Note: the PDK is modified. The flow below ran on IHP SG13G2 with a modified .lib file, in which the cells' delays, pin capacitances and power were randomly rescaled. The results are therefore not those of the original IHP SG13G2. The other PDK files (.lef, .gds, wire RC) are unchanged.

--- src/rtl/structs.sv ---
// Shared FFT types and constants: default word widths, the frame state enum,
// and the helpers used for address generation.
package structs;

  localparam int unsigned SAMPLE_SIZE      = 16;
  localparam int unsigned TWIDDLE_SIZE     = 16;
  localparam int unsigned CALCULATION_SIZE = 20;
  localparam int unsigned BUFFER_SIZE      = 8;

  typedef enum logic [1:0] {
    StLoad,
    StCompute,
    StUnload
  } fft_state_e;

  // Ceiling log2; intended for elaboration-time sizing.
  function automatic int unsigned log2(input int unsigned n);
    int unsigned r;
    r = 0;
    for (int unsigned i = 0; i < 31; i++) begin
      if ((32'd1 << i) < n) r = i + 1;
    end
    return r;
  endfunction

  // Reverse the low 'bits' bits of value.
  function automatic int unsigned rev(input int unsigned value, input int unsigned bits);
    int unsigned r;
    r = 0;
    for (int unsigned i = 0; i < 32; i++) begin
      if (i < bits) r = (r << 1) | ((value >> i) & 32'd1);
    end
    return r;
  endfunction

endpackage

--- src/rtl/fft_butterfly.sv ---
// Combinational radix-2 DIT butterfly with a Q1.(TW-1) twiddle and a 1/2
// scale on both outputs so the full transform scales by 1/N.
module fft_butterfly
  import structs::*;
#(
  parameter int unsigned CALCULATION_SIZE = structs::CALCULATION_SIZE,
  parameter int unsigned TWIDDLE_SIZE     = structs::TWIDDLE_SIZE
) (
  input  logic signed [CALCULATION_SIZE-1:0] a_real,
  input  logic signed [CALCULATION_SIZE-1:0] a_imag,
  input  logic signed [CALCULATION_SIZE-1:0] b_real,
  input  logic signed [CALCULATION_SIZE-1:0] b_imag,
  input  logic signed [TWIDDLE_SIZE-1:0]     w_real,
  input  logic signed [TWIDDLE_SIZE-1:0]     w_imag,
  output logic signed [CALCULATION_SIZE-1:0] sum_real,
  output logic signed [CALCULATION_SIZE-1:0] sum_imag,
  output logic signed [CALCULATION_SIZE-1:0] diff_real,
  output logic signed [CALCULATION_SIZE-1:0] diff_imag
);

  localparam int unsigned CS = CALCULATION_SIZE;
  localparam int unsigned PW = CALCULATION_SIZE + TWIDDLE_SIZE;

  logic signed [PW-1:0] p_rr, p_ii, p_ri, p_ir;
  logic signed [PW:0]   t_real_full, t_imag_full;
  logic signed [CS+1:0] t_real, t_imag;
  logic signed [CS+1:0] s_real, s_imag, d_real, d_imag;

  always_comb begin
    p_rr = PW'(b_real) * PW'(w_real);
    p_ii = PW'(b_imag) * PW'(w_imag);
    p_ri = PW'(b_imag) * PW'(w_real);
    p_ir = PW'(b_real) * PW'(w_imag);

    t_real_full = (PW+1)'(p_rr) - (PW+1)'(p_ii);
    t_imag_full = (PW+1)'(p_ri) + (PW+1)'(p_ir);
    // Arithmetic shift truncates toward minus infinity.
    t_real = (CS+2)'(t_real_full >>> (TWIDDLE_SIZE - 1));
    t_imag = (CS+2)'(t_imag_full >>> (TWIDDLE_SIZE - 1));

    s_real = (CS+2)'(a_real) + t_real;
    s_imag = (CS+2)'(a_imag) + t_imag;
    d_real = (CS+2)'(a_real) - t_real;
    d_imag = (CS+2)'(a_imag) - t_imag;

    sum_real  = CS'(s_real >>> 1);
    sum_imag  = CS'(s_imag >>> 1);
    diff_real = CS'(d_real >>> 1);
    diff_imag = CS'(d_imag >>> 1);
  end

endmodule

--- src/rtl/fft_n_point.sv ---
// N-point in-place radix-2 DIT FFT: load N real samples in bit-reversed order,
// run one butterfly per cycle, then stream bins 0..N-1 under valid/ready.
module fft_n_point
  import structs::*;
#(
  parameter int unsigned NUM_POINTS       = 8,
  parameter int unsigned SAMPLE_SIZE      = structs::SAMPLE_SIZE,
  parameter int unsigned TWIDDLE_SIZE     = structs::TWIDDLE_SIZE,
  parameter int unsigned CALCULATION_SIZE = structs::CALCULATION_SIZE
) (
  input  logic                                     clock,
  input  logic                                     reset,
  input  logic signed [SAMPLE_SIZE-1:0]            in_sample,
  input  logic                                     in_valid,
  output logic                                     in_ready,
  input  logic [TWIDDLE_SIZE*NUM_POINTS/2-1:0]     twiddles_real,
  input  logic [TWIDDLE_SIZE*NUM_POINTS/2-1:0]     twiddles_imag,
  output logic signed [CALCULATION_SIZE-1:0]       out_real,
  output logic signed [CALCULATION_SIZE-1:0]       out_imag,
  output logic                                     out_valid,
  input  logic                                     out_ready,
  output logic                                     out_last,
  output logic                                     busy
);

  localparam int unsigned AW   = log2(NUM_POINTS);
  localparam int unsigned SW   = 4;
  localparam int unsigned CS   = CALCULATION_SIZE;
  localparam int unsigned HALF = NUM_POINTS / 2;

  fft_state_e state_q;
  logic [AW-1:0] sample_cnt_q, bfly_cnt_q, bin_q;
  logic [SW-1:0] stage_q;

  logic signed [CS-1:0] ram_real [NUM_POINTS];
  logic signed [CS-1:0] ram_imag [NUM_POINTS];

  logic [AW-1:0] addr_a, addr_b, half_span, tw_idx, wr_addr;
  logic signed [TWIDDLE_SIZE-1:0] w_real, w_imag;
  logic signed [CS-1:0] sum_real, sum_imag, diff_real, diff_imag;
  logic accept, last_bfly, last_stage;

  assign accept     = in_valid && in_ready;
  assign last_bfly  = (bfly_cnt_q == AW'(HALF - 1));
  assign last_stage = (stage_q == SW'(AW - 1));

  // Group base is the butterfly index with the in-group offset bits split out.
  always_comb begin
    half_span = AW'(1) << stage_q;
    addr_a    = ((bfly_cnt_q >> stage_q) << (stage_q + SW'(1))) | (bfly_cnt_q & (half_span - AW'(1)));
    addr_b    = addr_a | half_span;
    tw_idx    = (bfly_cnt_q & (half_span - AW'(1))) << (SW'(AW - 1) - stage_q);
    w_real    = twiddles_real[tw_idx*TWIDDLE_SIZE +: TWIDDLE_SIZE];
    w_imag    = twiddles_imag[tw_idx*TWIDDLE_SIZE +: TWIDDLE_SIZE];
    wr_addr   = AW'(rev(32'(sample_cnt_q), AW));
  end

  fft_butterfly #(
    .CALCULATION_SIZE(CALCULATION_SIZE),
    .TWIDDLE_SIZE    (TWIDDLE_SIZE)
  ) u_butterfly (
    .a_real   (ram_real[addr_a]),
    .a_imag   (ram_imag[addr_a]),
    .b_real   (ram_real[addr_b]),
    .b_imag   (ram_imag[addr_b]),
    .w_real   (w_real),
    .w_imag   (w_imag),
    .sum_real (sum_real),
    .sum_imag (sum_imag),
    .diff_real(diff_real),
    .diff_imag(diff_imag)
  );

  // Working RAM carries no reset; every frame overwrites all N entries on load.
  always_ff @(posedge clock) begin
    if (accept) begin
      ram_real[wr_addr] <= CS'(in_sample);
      ram_imag[wr_addr] <= '0;
    end else if (state_q == StCompute) begin
      ram_real[addr_a] <= sum_real;
      ram_imag[addr_a] <= sum_imag;
      ram_real[addr_b] <= diff_real;
      ram_imag[addr_b] <= diff_imag;
    end
  end

  always_ff @(posedge clock or posedge reset) begin
    if (reset) begin
      state_q      <= StLoad;
      sample_cnt_q <= '0;
      bfly_cnt_q   <= '0;
      stage_q      <= '0;
      bin_q        <= '0;
      in_ready     <= 1'b1;
      out_valid    <= 1'b0;
      out_last     <= 1'b0;
      busy         <= 1'b0;
    end else begin
      unique case (state_q)
        StLoad: begin
          if (accept) begin
            if (sample_cnt_q == AW'(NUM_POINTS - 1)) begin
              sample_cnt_q <= '0;
              state_q      <= StCompute;
              in_ready     <= 1'b0;
              busy         <= 1'b1;
            end else begin
              sample_cnt_q <= sample_cnt_q + AW'(1);
            end
          end
        end
        StCompute: begin
          if (last_bfly) begin
            bfly_cnt_q <= '0;
            if (last_stage) begin
              stage_q   <= '0;
              bin_q     <= '0;
              state_q   <= StUnload;
              out_valid <= 1'b1;
              out_last  <= 1'b0;
            end else begin
              stage_q <= stage_q + SW'(1);
            end
          end else begin
            bfly_cnt_q <= bfly_cnt_q + AW'(1);
          end
        end
        StUnload: begin
          if (out_ready) begin
            if (out_last) begin
              state_q   <= StLoad;
              bin_q     <= '0;
              out_valid <= 1'b0;
              out_last  <= 1'b0;
              in_ready  <= 1'b1;
              busy      <= 1'b0;
            end else begin
              bin_q    <= bin_q + AW'(1);
              out_last <= (bin_q == AW'(NUM_POINTS - 2));
            end
          end
        end
        default: state_q <= StLoad;
      endcase
    end
  end

  // RAM is frozen during unload, so the presented bin holds while stalled.
  assign out_real = out_valid ? ram_real[bin_q] : '0;
  assign out_imag = out_valid ? ram_imag[bin_q] : '0;

endmodule

--- config.mk ---
export PLATFORM = ihp-sg13g2
export DESIGN_NAME = fft_n_point
export DESIGN_NICKNAME = d
export VERILOG_FILES = /design/src/rtl/structs.sv /design/src/rtl/fft_butterfly.sv /design/src/rtl/fft_n_point.sv
export SDC_FILE = /design/constraint.sdc
export NUM_CORES = 2
export LEC_CHECK = 0
export BUFFER_PORTS_ARGS = -buffer_cell sg13g2_buf_4
export CAP_MARGIN = 20
export CORE_MARGIN = 22
export CORE_UTILIZATION = 40
export DETAILED_ROUTE_END_ITERATION = 6
export LIB_FILES = /design/modified/sg13g2_stdcell_typ_1p20V_25C.lib
export PLACE_DENSITY = 0.63
export SLEW_MARGIN = 15
export SYNTH_ARGS = -nofsm -noshare
export SYNTH_HDL_FRONTEND = slang
export SYNTH_HIERARCHICAL = 1
export SYNTH_SLANG_ARGS = --single-unit
--- constraint.sdc ---
create_clock -name clock -period 11.2 [get_ports clock]
set_input_delay 1.68 -clock clock [delete_from_list [all_inputs] [get_ports clock]]
set_output_delay 1.68 -clock clock [all_outputs]
set_load 0.01 [all_outputs]
--- ihp-sg13g2_excerpts/config.mk ---
# Excerpt of ihp-sg13g2/config.mk
# A value set with ?= is a default, which the design's own settings replace.
export DONT_USE_CELLS += \
sg13g2_lgcp_1 \
sg13g2_sighold \
sg13g2_slgcp_1 \
sg13g2_dfrbp_2
export IO_PLACER_V ?= Metal2
export IO_PLACER_H ?= Metal3
export CORE_MARGIN ?= 17.5
export PLACE_DENSITY ?= 0.65
export MIN_ROUTING_LAYER    ?= Metal2
export MAX_ROUTING_LAYER    ?= Metal5
--- ihp-sg13g2_excerpts/tech.lef ---
# Excerpt of ihp-sg13g2/lef/sg13g2_tech.lef
LAYER Metal2
  TYPE ROUTING ;
  DIRECTION VERTICAL ;
  PITCH 0.48 ;
  WIDTH 0.20 ;
END Metal2
LAYER Metal3
  TYPE ROUTING ;
  DIRECTION HORIZONTAL ;
  PITCH 0.42 ;
  WIDTH 0.20 ;
END Metal3
LAYER Metal4
  TYPE ROUTING ;
  DIRECTION VERTICAL ;
  PITCH 0.48 ;
  WIDTH 0.20 ;
END Metal4
LAYER Metal5
  TYPE ROUTING ;
  DIRECTION HORIZONTAL ;
  PITCH 0.42 ;
  WIDTH 0.20 ;
END Metal5
# Excerpt of ihp-sg13g2/lef/sg13g2_stdcell.lef
SITE CoreSite
  CLASS CORE ;
  SIZE 0.48 BY 3.78 ;
END CoreSite
--- ihp-sg13g2_excerpts/setRC.tcl ---
# Excerpt of ihp-sg13g2/setRC.tcl
# kohm/um and pF/um, for estimates until the routed wires are extracted.
set_layer_rc -layer Metal2 -resistance 2.53519E-03 -capacitance 1.69121E-04
set_layer_rc -layer Metal3 -resistance 1.54329E-03 -capacitance 1.82832E-04
set_layer_rc -layer Metal4 -resistance 6.31424E-04 -capacitance 1.66454E-04
set_layer_rc -layer Metal5 -resistance 6.84051E-04 -capacitance 8.57431E-05
set_wire_rc -signal -resistance 2.07259E-03 -capacitance 1.73072E-04
set_wire_rc -clock -resistance 2.48603E-03 -capacitance 1.44812E-04
--- ihp-sg13g2_excerpts/modified/cells.lib ---
/* modified .lib: these are not the original PDK's values */
/* Excerpt of the modified library that the flow read. It holds, for a selection of cell families,
   the type with the most instances after synthesis. It also covers part of the worst setup path
   after synthesis. Some of that path's arcs have their delay table, with only the index points near
   the path's slews and loads. Of an arc's conditions, only those that set its delay on the path are
   kept. The other tables are samples, cut to their first index points. Other cells, attributes and
   tables are omitted. */
/* /design/modified/sg13g2_stdcell_typ_1p20V_25C.lib (modified) */
library (sg13g2_stdcell_typ_1p20V_25C) {
  delay_model : table_lookup;
  capacitive_load_unit (1,pf);
  leakage_power_unit : "1pW";
  time_unit : "1ns";
  voltage_unit : "1V";
  input_threshold_pct_fall : 50;
  input_threshold_pct_rise : 50;
  nom_voltage : 1.2;
  output_threshold_pct_fall : 50;
  output_threshold_pct_rise : 50;
  slew_lower_threshold_pct_fall : 20;
  slew_lower_threshold_pct_rise : 20;
  slew_upper_threshold_pct_fall : 80;
  slew_upper_threshold_pct_rise : 80;
  power_lut_template (POWER_7x7ds1) {
    variable_1 : input_transition_time;
    variable_2 : total_output_net_capacitance;
  }
  lu_table_template (TIMING_DELAY_7x7ds1) {
    variable_1 : input_net_transition;
    variable_2 : total_output_net_capacitance;
  }
  power_lut_template (passive_POWER_7x1ds1) {
    variable_1 : input_transition_time;
  }
  cell (sg13g2_a21oi_1) {
    area : 9.072;
    cell_leakage_power : 120.201;
    pin (Y) {
      direction : "output";
      function : "!((A1*A2)+B1)";
      max_capacitance : 0.3;
    }
    pin (A1) {
      direction : "input";
      capacitance : 0.00388796;
      rise_capacitance : 0.00385184;
      fall_capacitance : 0.00392408;
    }
    pin (A2) {
      direction : "input";
      capacitance : 0.00393384;
      rise_capacitance : 0.00399361;
      fall_capacitance : 0.00387408;
    }
    pin (B1) {
      direction : "input";
      capacitance : 0.00371299;
      rise_capacitance : 0.00380395;
      fall_capacitance : 0.00362205;
    }
  }
  cell (sg13g2_a221oi_1) {
    area : 14.5152;
    pin (Y) {
      direction : "output";
      function : "!((A1*A2)+(B1*B2)+C1)";
      max_capacitance : 0.3;
      timing () {
        related_pin : "C1";
        timing_sense : negative_unate;
        timing_type : combinational;
        when : "(!A1 * !A2 * B1 * !B2)";
        cell_fall (TIMING_DELAY_7x7ds1) {
          index_1 ("0.0186, 0.0966, 0.174");
          index_2 ("0.001, 0.0234");
          values ( \
            "0.0286894, 0.0873914", \
            "0.0572807, 0.140496", \
            "0.0727241, 0.180516" \
          );
        }
      }
    }
    pin (A1) {
      direction : "input";
      capacitance : 0.00382685;
      rise_capacitance : 0.00379421;
      fall_capacitance : 0.00385949;
    }
    pin (A2) {
      direction : "input";
      capacitance : 0.00387319;
      rise_capacitance : 0.00393548;
      fall_capacitance : 0.00381091;
    }
    pin (B1) {
      direction : "input";
      capacitance : 0.00377264;
      rise_capacitance : 0.00376191;
      fall_capacitance : 0.00378338;
    }
    pin (B2) {
      direction : "input";
      capacitance : 0.00389656;
      rise_capacitance : 0.00397997;
      fall_capacitance : 0.00381316;
    }
    pin (C1) {
      direction : "input";
      capacitance : 0.00368411;
      rise_capacitance : 0.00378405;
      fall_capacitance : 0.00358417;
    }
  }
  cell (sg13g2_and2_1) {
    area : 9.072;
    cell_leakage_power : 144.491;
    pin (X) {
      direction : "output";
      function : "(A*B)";
      max_capacitance : 0.3;
    }
    pin (A) {
      direction : "input";
      capacitance : 0.00279682;
      rise_capacitance : 0.00279881;
      fall_capacitance : 0.00279481;
    }
    pin (B) {
      direction : "input";
      capacitance : 0.00278973;
      rise_capacitance : 0.00284845;
      fall_capacitance : 0.00273101;
    }
  }
  cell (sg13g2_and4_2) {
    area : 16.3296;
    pin (X) {
      direction : "output";
      function : "(A*B*C*D)";
      max_capacitance : 0.6;
      timing () {
        related_pin : "D";
        timing_sense : positive_unate;
        timing_type : combinational;
        cell_rise (TIMING_DELAY_7x7ds1) {
          index_1 ("0.0186, 0.0966");
          index_2 ("0.001, 0.0468");
          values ( \
            "0.315821, 0.501849", \
            "0.369608, 0.556337" \
          );
        }
      }
    }
    pin (A) {
      direction : "input";
      capacitance : 0.00261104;
      rise_capacitance : 0.00260145;
      fall_capacitance : 0.00262064;
    }
    pin (B) {
      direction : "input";
      capacitance : 0.00274184;
      rise_capacitance : 0.00278489;
      fall_capacitance : 0.00269879;
    }
    pin (C) {
      direction : "input";
      capacitance : 0.00273943;
      rise_capacitance : 0.00279267;
      fall_capacitance : 0.00268619;
    }
    pin (D) {
      direction : "input";
      capacitance : 0.00274681;
      rise_capacitance : 0.0028104;
      fall_capacitance : 0.00268322;
    }
  }
  cell (sg13g2_buf_1) {
    area : 7.2576;
    cell_leakage_power : 141.206;
    pin (X) {
      direction : "output";
      function : "A";
      max_capacitance : 0.3;
    }
    pin (A) {
      direction : "input";
      capacitance : 0.00289714;
      rise_capacitance : 0.00293469;
      fall_capacitance : 0.00285958;
    }
  }
  cell (sg13g2_buf_4) {
    area : 14.5152;
    pin (X) {
      direction : "output";
      function : "A";
      max_capacitance : 1.2;
      timing () {
        related_pin : "A";
        timing_sense : positive_unate;
        timing_type : combinational;
        cell_fall (TIMING_DELAY_7x7ds1) {
          index_1 ("0.0186, 0.0966, 0.174");
          index_2 ("0.001, 0.0936");
          values ( \
            "0.0936669, 0.189969", \
            "0.149768, 0.247583", \
            "0.186787, 0.287731" \
          );
        }
      }
    }
    pin (A) {
      direction : "input";
      capacitance : 0.00473875;
      rise_capacitance : 0.00493978;
      fall_capacitance : 0.00453774;
    }
  }
  cell (sg13g2_dfrbpq_1) {
    area : 48.9888;
    cell_leakage_power : 372.677;
    pin (Q) {
      direction : "output";
      function : "IQ";
      max_capacitance : 0.3;
      timing () {
        related_pin : "CLK";
        timing_sense : non_unate;
        timing_type : rising_edge;
        cell_fall (TIMING_DELAY_7x7ds1) {
          index_1 ("0.0186, 0.0966");
          index_2 ("0.001, 0.0234");
          values ( \
            "0.209828, 0.2844", \
            "0.260976, 0.33572" \
          );
        }
      }
    }
    pin (CLK) {
      direction : "input";
      capacitance : 0.00271429;
      rise_capacitance : 0.00290996;
      fall_capacitance : 0.002486;
      internal_power () {
        rise_power (passive_POWER_7x1ds1) {
          index_1 ("0.0186, 0.0966, 0.174");
          values ( \
            "0.00806416, 0.00778216, 0.00780144" \
          );
        }
      }
    }
    pin (D) {
      direction : "input";
      capacitance : 0.00139123;
      rise_capacitance : 0.00138134;
      fall_capacitance : 0.00140113;
    }
    pin (RESET_B) {
      direction : "input";
      capacitance : 0.00498493;
      rise_capacitance : 0.00499466;
      fall_capacitance : 0.00497681;
    }
    ff (IQ,IQN) {
      clear : "RESET_B'";
      clocked_on : "CLK";
      next_state : "D";
    }
  }
  cell (sg13g2_inv_1) {
    area : 5.4432;
    cell_leakage_power : 48.5125;
    pin (Y) {
      direction : "output";
      function : "!(A)";
      max_capacitance : 0.3;
      timing () {
        related_pin : "A";
        timing_sense : negative_unate;
        timing_type : combinational;
        cell_rise (TIMING_DELAY_7x7ds1) {
          index_1 ("0.0186, 0.0966");
          index_2 ("0.001, 0.0234, 0.039");
          values ( \
            "0.0366052, 0.151116, 0.228084", \
            "0.0709035, 0.226735, 0.306769" \
          );
        }
      }
    }
    pin (A) {
      direction : "input";
      capacitance : 0.00329757;
      rise_capacitance : 0.00335708;
      fall_capacitance : 0.00323807;
    }
  }
  cell (sg13g2_mux2_1) {
    area : 18.144;
    cell_leakage_power : 251.266;
    pin (X) {
      direction : "output";
      function : "(!S*A0)+(S*A1)";
      max_capacitance : 0.3;
      timing () {
        related_pin : "A0";
        timing_sense : positive_unate;
        timing_type : combinational;
        cell_rise (TIMING_DELAY_7x7ds1) {
          index_1 ("0.0966, 0.174, 0.3294");
          index_2 ("0.001, 0.0234");
          values ( \
            "0.143152, 0.231846", \
            "0.173361, 0.263172", \
            "0.21696, 0.308563" \
          );
        }
      }
    }
    pin (A0) {
      direction : "input";
      capacitance : 0.0025303;
      rise_capacitance : 0.00256894;
      fall_capacitance : 0.00249165;
    }
    pin (A1) {
      direction : "input";
      capacitance : 0.002625;
      rise_capacitance : 0.00266348;
      fall_capacitance : 0.00258651;
    }
    pin (S) {
      direction : "input";
      capacitance : 0.00459578;
      rise_capacitance : 0.0046379;
      fall_capacitance : 0.00455367;
    }
  }
  cell (sg13g2_nand2_1) {
    area : 7.2576;
    cell_leakage_power : 111.306;
    pin (Y) {
      direction : "output";
      function : "!(A*B)";
      max_capacitance : 0.3;
      internal_power () {
        related_pin : "B";
        rise_power (POWER_7x7ds1) {
          index_1 ("0.0186, 0.0966");
          index_2 ("0.001, 0.0234");
          values ( \
            "0.00257032, 0.00276473", \
            "0.00236931, 0.00258536" \
          );
        }
      }
    }
    pin (A) {
      direction : "input";
      capacitance : 0.00354969;
      rise_capacitance : 0.003601;
      fall_capacitance : 0.00349839;
    }
    pin (B) {
      direction : "input";
      capacitance : 0.00366309;
      rise_capacitance : 0.00380812;
      fall_capacitance : 0.00351805;
    }
  }
  cell (sg13g2_nand4_1) {
    area : 10.8864;
    pin (Y) {
      direction : "output";
      function : "!(A*B*C*D)";
      max_capacitance : 0.3;
      timing () {
        related_pin : "D";
        timing_sense : negative_unate;
        timing_type : combinational;
        cell_rise (TIMING_DELAY_7x7ds1) {
          index_1 ("0.0186, 0.0966");
          index_2 ("0.001, 0.0234, 0.039");
          values ( \
            "0.0550246, 0.161187, 0.232289", \
            "0.108801, 0.231771, 0.303583" \
          );
        }
      }
    }
    pin (A) {
      direction : "input";
      capacitance : 0.00353137;
      rise_capacitance : 0.00357004;
      fall_capacitance : 0.00349268;
    }
    pin (B) {
      direction : "input";
      capacitance : 0.00370272;
      rise_capacitance : 0.00382159;
      fall_capacitance : 0.00358384;
    }
    pin (C) {
      direction : "input";
      capacitance : 0.00372576;
      rise_capacitance : 0.00386026;
      fall_capacitance : 0.00359126;
    }
    pin (D) {
      direction : "input";
      capacitance : 0.00368919;
      rise_capacitance : 0.00383916;
      fall_capacitance : 0.00353923;
    }
  }
  cell (sg13g2_nor2_1) {
    area : 7.2576;
    cell_leakage_power : 58.0465;
    pin (Y) {
      direction : "output";
      function : "!(A+B)";
      max_capacitance : 0.3;
    }
    pin (A) {
      direction : "input";
      capacitance : 0.00307109;
      rise_capacitance : 0.0030423;
      fall_capacitance : 0.00309987;
    }
    pin (B) {
      direction : "input";
      capacitance : 0.00294825;
      rise_capacitance : 0.0030227;
      fall_capacitance : 0.00287379;
    }
  }
  cell (sg13g2_nor3_1) {
    area : 9.072;
    pin (Y) {
      direction : "output";
      function : "!(A+B+C)";
      max_capacitance : 0.3;
      timing () {
        related_pin : "A";
        timing_sense : negative_unate;
        timing_type : combinational;
        cell_rise (TIMING_DELAY_7x7ds1) {
          index_1 ("0.0186, 0.0966, 0.174");
          index_2 ("0.001, 0.0234");
          values ( \
            "0.0898169, 0.322454", \
            "0.119738, 0.354491", \
            "0.137909, 0.379879" \
          );
        }
      }
    }
    pin (A) {
      direction : "input";
      capacitance : 0.00304109;
      rise_capacitance : 0.00299983;
      fall_capacitance : 0.00308234;
    }
    pin (B) {
      direction : "input";
      capacitance : 0.00305248;
      rise_capacitance : 0.00304278;
      fall_capacitance : 0.0030622;
    }
    pin (C) {
      direction : "input";
      capacitance : 0.00292775;
      rise_capacitance : 0.00300594;
      fall_capacitance : 0.00284955;
    }
  }
  cell (sg13g2_o21ai_1) {
    area : 9.072;
    cell_leakage_power : 100.046;
    pin (Y) {
      direction : "output";
      function : "!((A1+A2)*B1)";
      max_capacitance : 0.3;
      timing () {
        related_pin : "B1";
        timing_sense : negative_unate;
        timing_type : combinational;
        when : "(!A1 * A2)";
        cell_rise (TIMING_DELAY_7x7ds1) {
          index_1 ("0.0966, 0.174");
          index_2 ("0.001, 0.0234");
          values ( \
            "0.0609902, 0.179652", \
            "0.076265, 0.223809" \
          );
        }
      }
    }
    pin (A1) {
      direction : "input";
      capacitance : 0.00438302;
      rise_capacitance : 0.00450343;
      fall_capacitance : 0.0042626;
    }
    pin (A2) {
      direction : "input";
      capacitance : 0.00434278;
      rise_capacitance : 0.0045858;
      fall_capacitance : 0.00409976;
    }
    pin (B1) {
      direction : "input";
      capacitance : 0.00417252;
      rise_capacitance : 0.00428951;
      fall_capacitance : 0.00405553;
    }
  }
  cell (sg13g2_or2_1) {
    area : 9.072;
    cell_leakage_power : 162.002;
    pin (X) {
      direction : "output";
      function : "(A+B)";
      max_capacitance : 0.3;
    }
    pin (A) {
      direction : "input";
      capacitance : 0.00224656;
      rise_capacitance : 0.00223796;
      fall_capacitance : 0.00225515;
    }
    pin (B) {
      direction : "input";
      capacitance : 0.00209038;
      rise_capacitance : 0.00213755;
      fall_capacitance : 0.0020432;
    }
  }
  cell (sg13g2_or2_2) {
    area : 10.8864;
    pin (X) {
      direction : "output";
      function : "(A+B)";
      max_capacitance : 0.6;
      timing () {
        related_pin : "B";
        timing_sense : positive_unate;
        timing_type : combinational;
        cell_fall (TIMING_DELAY_7x7ds1) {
          index_1 ("0.0186, 0.0966");
          index_2 ("0.001, 0.0468");
          values ( \
            "0.149637, 0.252546", \
            "0.194612, 0.297842" \
          );
        }
      }
    }
    pin (A) {
      direction : "input";
      capacitance : 0.00223504;
      rise_capacitance : 0.00222438;
      fall_capacitance : 0.00224572;
    }
    pin (B) {
      direction : "input";
      capacitance : 0.0020781;
      rise_capacitance : 0.00212579;
      fall_capacitance : 0.00203041;
    }
  }
  cell (sg13g2_tiehi) {
    area : 7.2576;
    cell_leakage_power : 73.7439;
    pin (L_HI) {
      direction : "output";
      function : "1";
    }
  }
  cell (sg13g2_xnor2_1) {
    area : 14.5152;
    cell_leakage_power : 247.354;
    pin (Y) {
      direction : "output";
      function : "!(A^B)";
      max_capacitance : 0.3;
      timing () {
        related_pin : "B";
        timing_sense : non_unate;
        timing_type : combinational;
        cell_rise (TIMING_DELAY_7x7ds1) {
          index_1 ("0.0966, 0.174, 0.3294");
          index_2 ("0.001, 0.0234");
          values ( \
            "0.110141, 0.315686", \
            "0.136053, 0.365726", \
            "0.171124, 0.453327" \
          );
        }
      }
      internal_power () {
        related_pin : "B";
        rise_power (POWER_7x7ds1) {
          index_1 ("0.0186, 0.0966, 0.174");
          index_2 ("0.001, 0.0234, 0.039");
          values ( \
            "0.00723874, 0.00720866, 0.00704443", \
            "0.0069319, 0.00707536, 0.0070405", \
            "0.00693698, 0.00708804, 0.007038" \
          );
        }
      }
    }
    pin (A) {
      direction : "input";
      capacitance : 0.00522826;
      rise_capacitance : 0.00525913;
      fall_capacitance : 0.0051974;
    }
    pin (B) {
      direction : "input";
      capacitance : 0.00473213;
      rise_capacitance : 0.00475194;
      fall_capacitance : 0.00471232;
    }
  }
}
Results with the modified .lib:
==> After elaboration in Yosys (flattened, before gate mapping) <==
Memory sizes are Yosys's and may differ from the RTL's.
Cells that the tools add are included.
Widths: inputs -> output; s select.
{ "totals": {"memories": 2, "out_inout_bits": 44, "wordCells": 108, "reg_bits": 19, "ramBits": 320} }
{ "mem_list": {"columns": ["name", "depth", "width", "read_ports", "rd_clocked_by_memory_dff", "wr", "line_no", "text"], "rows": [
  ["ram_imag", 8, 20, 3, 0, 2, "fft_n_point.sv:36", "logic signed [CS-1:0] ram_imag [NUM_POINTS];"],
  ["ram_real", 8, 20, 3, 0, 2, "fft_n_point.sv:35", "logic signed [CS-1:0] ram_real [NUM_POINTS];"]
]} }
{ "op_classes": {"multipliers": 4, "reduce_logical": 12, "n_shift": 6, "n_bitwise": 5, "addsub": 12, "muxes": 46, "eq_ne": 12} }
{ "op_table": {"columns": ["cell", "count"], "rows": [
  ["$mul 20x16->36", 4],
  ["$shiftx 64x8->16", 2],
  ["$mux 20", 4],
  ["$add 20x21->21", 2],
  ["$sub 20x21->21", 2],
  ["$reduce_or 20->1", 2],
  ["$add 36x36->36", 1],
  ["$sub 36x36->36", 1],
  ["$mux 3", 8],
  ["$mux 1", 21],
  ["$mux 2", 6],
  ["$ne 2x2->1 const B", 6],
  ["$reduce_and 5->1", 2],
  ["$add 3x1->3 const B", 3],
  ["$pmux 1 s2", 4],
  ["$shl 3x4->3", 2],
  ["$eq 3x3->1 const B", 2],
  ["$or 3x3->3", 2],
  ["$pmux 2 s3", 1],
  ["$pmux 3 s2", 1],
  ["$reduce_and 6->1", 1],
  ["$add 4x1->4 const B", 1],
  ["$eq 4x2->1 const B", 1],
  ["$mux 4", 1],
  ["other kinds (15)", 17]
]} }

==> Longest topological paths before layout <==
An unclocked memory read counts as a cell.
{ "depth": {"word_depth": 10, "depth_mapped": 76} }

==> Cells and area by module <==
Netlist, hierarchy kept.
{ "modules_own_cells": {"columns": ["module", "cells_each", "instances", "area_per_inst_um2"], "rows": [
  ["fft_butterfly", 12651, 1, 133346.6],
  ["fft_n_point", 2657, 1, 47402.5]
]} }

==> Least setup slack after synthesis <==
No wires, ideal clock.
{ "synth_timing": {"path_type": "reg-to-reg", "start": "register stage_q[3]", "end": "memory ram_imag[6][19] (netlist name)", "t_required_ps": 11008, "stages_incl_launch_ff": 70, "path_buffers": 19, "path_slack_ps": -906, "t_arrival_ps": 11914, "synth_period_minus_slack_ps": 12106, "setup_time_ps": 192, "cell_sequence": "dfrbpq_1 -> buf_4 -> nor3_1 -> buf_8 -> mux2_1 -> buf_2 -> a21oi_1 -> buf_8 -> buf_1 -> a22oi_1 -> o21ai_1 -> buf_8 -> and2_1 -> buf_4 -> and3_1 -> buf_1 -> and2_1 -> a21oi_1 -> [34 not listed] -> a21o_2 -> buf_8 -> or2_2 -> buf_2 -> o21ai_1 -> a221oi_1 -> buf_4 -> or2_2 -> nand4_1 -> and4_2 -> buf_8 -> a221oi_1 -> nand3b_1 -> xnor2_1 -> buf_1 -> mux2_1 -> nand3_1 -> o21ai_1"} }
{ "synth_rtl": {"columns": ["item", "line_no", "text"], "rows": [
  ["from (decl)", "fft_n_point.sv:33", "logic [SW-1:0] stage_q;"],
  ["from (signal assigned)", "fft_n_point.sv:122", "stage_q <= stage_q + SW'(1);"],
  ["to (decl)", "fft_n_point.sv:36", null]
]} }

==> Use of the excerpt's cells after synthesis <==
{ "synth_cells_by_type": {"columns": ["cell", "count", "area_um2"], "rows": [
  ["nand2_1", 2301, 16699.7],
  ["xnor2_1", 2176, 31585.1],
  ["o21ai_1", 1608, 14587.8],
  ["nor2_1", 1046, 7591.4],
  ["a21oi_1", 912, 8273.7],
  ["buf_1", 813, 5900.4],
  ["mux2_1", 594, 10777.5],
  ["and2_1", 468, 4245.7],
  ["inv_1", 364, 1981.3],
  ["or2_1", 340, 3084.5],
  ["dfrbpq_1", 339, 16607.2],
  ["nand4_1", 228, 2482.1],
  ["buf_4", 216, 3135.3],
  ["nor3_1", 192, 1741.8],
  ["a221oi_1", 166, 2409.5],
  ["or2_2", 2, 21.8],
  ["and4_2", 1, 16.3],
  ["tiehi", 1, 7.3],
  ["other types (29)", 3541, 49600.7],
  ["all cells", 15308, 180749.1]
]} }

==> Worst setup path after synthesis, arc by arc <==
No wires, ideal clock.
{ "synth_path_start": {"path_type": "reg-to-reg", "launch_clock_arrival_ns": 0.0000} }
{ "synth_arcs": {"columns": ["cell", "arc", "edge_in_out", "input_transition_ns", "fanout", "load_cap_pF", "cell_delay_ns"], "rows": [
  ["dfrbpq_1", "CLK -> Q", "rise -> fall", 0.0000, 1, 0.0045, 0.2094],
  ["buf_4", "A -> X", "fall -> fall", 0.0335, 6, 0.0183, 0.1225],
  ["nor3_1", "A -> Y", "fall -> rise", 0.0442, 1, 0.0112, 0.2053],
  ["buf_8", "A -> X", "rise -> rise", 0.2126, 10, 0.0458, 0.2185],
  ["mux2_1", "S -> X", "rise -> fall", 0.0662, 1, 0.0033, 0.2105],
  ["buf_2", "A -> X", "fall -> fall", 0.0487, 8, 0.0283, 0.1680],
  ["a21oi_1", "B1 -> Y", "fall -> rise", 0.0836, 3, 0.0187, 0.2030],
  ["buf_8", "A -> X", "rise -> rise", 0.2146, 10, 0.0372, 0.2138],
  ["buf_1", "A -> X", "rise -> rise", 0.0606, 10, 0.0397, 0.2689],
  ["a22oi_1", "A1 -> Y", "rise -> fall", 0.2545, 1, 0.0041, 0.1485],
  ["o21ai_1", "B1 -> Y", "fall -> rise", 0.1083, 1, 0.0112, 0.1190],
  ["buf_8", "A -> X", "rise -> rise", 0.1883, 4, 0.0218, 0.1951],
  ["[46 not listed]", null, null, null, null, null, null],
  ["buf_4", "A -> X", "fall -> fall", 0.1072, 4, 0.0140, 0.1686],
  ["or2_2", "B -> X", "fall -> fall", 0.0434, 2, 0.0071, 0.1775],
  ["nand4_1", "D -> Y", "fall -> rise", 0.0515, 1, 0.0028, 0.0869],
  ["and4_2", "D -> X", "rise -> rise", 0.0742, 1, 0.0112, 0.3955],
  ["buf_8", "A -> X", "rise -> rise", 0.1094, 4, 0.0156, 0.1554],
  ["a221oi_1", "C1 -> Y", "rise -> fall", 0.0386, 1, 0.0027, 0.0409],
  ["nand3b_1", "A_N -> Y", "fall -> fall", 0.0844, 1, 0.0047, 0.2022],
  ["xnor2_1", "B -> Y", "fall -> rise", 0.1140, 1, 0.0029, 0.1342],
  ["buf_1", "A -> X", "rise -> rise", 0.1056, 8, 0.0242, 0.2309],
  ["mux2_1", "A0 -> X", "rise -> rise", 0.1610, 1, 0.0038, 0.1795],
  ["nand3_1", "C -> Y", "rise -> fall", 0.0522, 1, 0.0041, 0.1401],
  ["o21ai_1", "B1 -> Y", "fall -> rise", 0.1223, 1, 0.0014, 0.0682]
]} }
{ "synth_capture": {"t_arrival_ns": 11.9137, "t_required_ns": 11.0082, "path_slack_ns": -0.9056} }

Results with the modified .lib:
==> impl_metrics.csv <==
group,metric,value,unit
floorplanning,num_rows,177,
run,drv.max_cap_violation_count,0,
synthesis,syn_area,0.181,sq mm
setup_path,crit_slowest_cell,"sg13g2_nand3_1",
clocking,clock_tree_from_tritoncts,"done",
sta,final_critical_path_setup_slack,-1.74,ns
setup_path,cp_common_cell,"sg13g2_o21ai_1",
synthesis,synth_largest_type_area_fraction,17.5,%
global_routing,initial_antenna_violation_count,11,
drt,average_vias_per_placed_instance,5.99,
setup_path,timing_worst_setup_path_type,"flip-flop to flip-flop",
outcome,result_of_the_run,"finished with violations",
drt,route.vias.total,120755,
setup_path,setup_slack_of_the_most_critical_reg_to_reg_path,-1.74,ns
global_routing,largest_net_degree_at_the_start_of_global_routing,9,
cells_and_area,sequential_cell_area,0.0166,sq mm
placed_design,hpwl,470000,um
setup_path,worst-r2r-cell-count,59,
sta,rsz0062_at_grt,"true",
setup_path,worstSetupStartpoint,"stage_q[3]",
drt,drt.antenna.violating_nets,0,
cells_and_area,share_of_final_layout_standard_cells_stronger_than_drive_strength_1,6.72,%
setup_path,worstSetupStartpointType,"flip-flop",
sta,slew_headroom,43.2,%
synthesis,ys_seq_area_share,9.19,%
setup_path,arrival,13.21,ns
global_routing,grt_use_total,13.2,%
outcome,violations,"negative setup slack",
cells_and_area,fillers,28056,
synthesis,netlist-cell-type-count,47,
placed_design,number_of_input_and_output_port_buffers_inserted,191,
setup_path,worstPathRequired,11.48,ns
drt,detail_route.iter0.violations,8733,
clocking,cts-buffers-inserted,52,
synthesis,synth_xor_xnor_area_share,23.1,%
sta,report.final.slew_viol_count,0,
synthesis,combinational_family_with_the_most_area_after_synthesis,"simple AND/OR/NAND/NOR gates",
synthesis,ranking_of_synthesized_cells_by_instance_count,"sg13g2_nand2_1, sg13g2_xnor2_1, sg13g2_o21ai_1, sg13g2_nor2_1, sg13g2_a21oi_1",
drt,drt-total-wl,548000,um
synthesis,postSynth.topFlopCell,"sg13g2_dfrbpq_1",
sta,pin_slew_with_the_least_headroom_to_its_limit,1.42,ns
global_routing,globalRouteOverflowTotal,0,
synthesis,netlist_top_cells_area,"sg13g2_xnor2_1, sg13g2_nand2_1, sg13g2_dfrbpq_1",
cells_and_area,multi_input_area,0.143,sq mm
setup_path,crit_path_max_incr_delay,0.37,ns
clocking,cts_root_buf,"sg13g2_buf_16",
clocking,clkTransAtPathRegs,0.04,ns
floorplanning,design.core.area,0.450,sq mm
sta,timing.final.crit_share,116,%
floorplanning,fp.dieW,716,um
setup_path,timing.critical_path.to,"ram_imag[7][19]",
clocking,hold_buffers,0,
synthesis,synth_simple_gate_area_share,26.8,%
sta,drv_fanout,0,
synthesis,post_synth_mux_area_share,9.67,%
cells_and_area,area.growth.synth_to_final,22.0,%
synthesis,synth_compound_area_share,19.1,%
clocking,clk_latency_worst_skew_pair,0.52,ns
global_routing,grt_pass1_vias,111161,
clocking,clkSinkCount,339,
floorplanning,design.portCount,192,
drt,drc,0,
sta,skew,0.0193,ns
floorplanning,die_h,716,um
clocking,cts_htree_levels,3,
sta,setup_tns,-146.20,ns
sta,post-route-min-period,12.94,ns
setup_path,worstPathMaxFanout,8,
synthesis,ys_ff_latch,339,
sta,finalSetupViolations,142,
synthesis,post_synth_inst_count,15308,
floorplanning,initial_utilization,40.2,%
cells_and_area,nNetsFinal,20294,
setup_path,worst_r2r_endpoint,"ram_imag[7][19]",
drt,routed_length_per_placed_instance,27.2,um
placed_design,gp_routability_congestion,0.550,
synthesis,synth_warnings,4,
global_routing,grt_first_pass_wirelength,799000,um
synthesis,synth_most_common_cell,"sg13g2_nand2_1",
synthesis,netlist.top_cell.by_area,"sg13g2_xnor2_1",
sta,fmaxAchievable,77.3,MHz
setup_path,worstReg2RegStart,"stage_q[3]",
min_path,worstHoldPathType,"flip-flop to flip-flop",
min_path,timing.hold.worst.start,"bin_q[2]",
floorplanning,dieArea,0.513,sq mm
synthesis,postSynthAreaPerCell,11.8,sq um
sta,timing.final.hold_violations,0,
clocking,ctsLongestPathBuffers,3,
setup_path,cp-end-kind,"flip-flop",
floorplanning,tap_cells,0,
drt,first_pass_iters,5,
metal layers:
layer	global-route usage (%)	vias to the layer above	wire, um
Metal5	0.0945	-	2120
Metal4	1.45	155	54500
Metal3	21.2	5734	241000
Metal2	30.8	53967	251000
Metal1	-	60899	-
critical path: cells and delay by family (launching register included):
kind / cells / cell delay, ns
AOI/OAI and AO/OA: 20 / 3.68
xor gates and xnor gates: 10 / 2.71
buffers and inverters: 10 / 1.94
DFF: 1 / 0.29
muxes: 2 / 0.50
and+or+nand+nor: 17 / 3.59
cells in the final DEF (no fill, tap or decap), drive strengths merged, types with 176 or more instances in the layout:
cell	instances
a21o	398
buf	6156
mux2	594
o21ai	1608
nand2	2338
nor3	196
dfrbpq	339
nand4	228
nand2b	302
a21oi	926
nor2b	184
xnor2	2176
tiehi	320
mux4	176
a22oi	373
nor2	1057
and2	471
or2	342
nand3	424
inv	388
xor2	703
logic make-up (layout without fill, tap and decap cells):
kind of cell | count (synthesis) | count (layout)
xor gates and xnor gates | 2879 | 2879
AOI/OAI and AO/OA | 3471 | 3471
and+or+nand+nor | 5827 | 5827
DFF | 339 | 339
buffers and inverters | 2021 | 6544
other | 1 | 322
muxes | 770 | 770
registers in the layout (all words and copies together), names as in the netlist:
| register | cells |
|---|---|
| ram_real | 160 |
| stage_q | 4 |
| out_last | 1 |
| bin_q | 3 |
| bfly_cnt_q | 3 |
| in_ready | 1 |
| sample_cnt_q | 3 |
| state_q | 2 |
| busy | 1 |
| ram_imag | 160 |
| out_valid | 1 |
cell type report:
class	instances	area share, %
inverter	387	0.986
sequential	339	7.53
antenna	2	0.00494
clock buffer	57	1.17
timing repair buffer	6099	24.5
tie	320	1.05
multi-input combinational	12947	64.7
clock inverter	1	0.00494
timing repair:
| item | in CTS | in global routing |
|---|---|---|
| setup buffers | 86 | 125 |
| pin swaps | 134 | 251 |
| hold endpoints to repair | 0 | 0 |
| gates resized for setup | 87 | 127 |
| endpoints found under the setup margin | 195 | 224 |
worst min path at each step:
stage                     depth (start not counted)  slack, ns              end
after CTS                                         2       0.46         bin_q[2]
final                                             2       0.45         bin_q[2]
after detailed placement                          2       0.44         bin_q[2]
after global placement                            2       0.44  ram_imag[4][19]
after floorplan                                   2       0.41  ram_imag[0][19]
after global routing                              2       0.47             busy
metrics by stage:
step,util [%],instance area (sq um),setup WS [ns],std cells,hold slack [ns]
floorplan,-,183000,-0.450,15627,0.406
global placement,47.9,215000,-2.07,19892,0.441
detailed placement,47.9,215000,-2.58,19896,0.445
CTS,48.7,219000,-1.53,20039,0.460
global route,49.1,221000,-2.64,20152,0.475
finish,49.1,221000,-1.74,20152,0.455
Power is left out: the tool's default activity adds up to more than one toggle a clock period on the data nets, which glitch-free logic cannot reach.
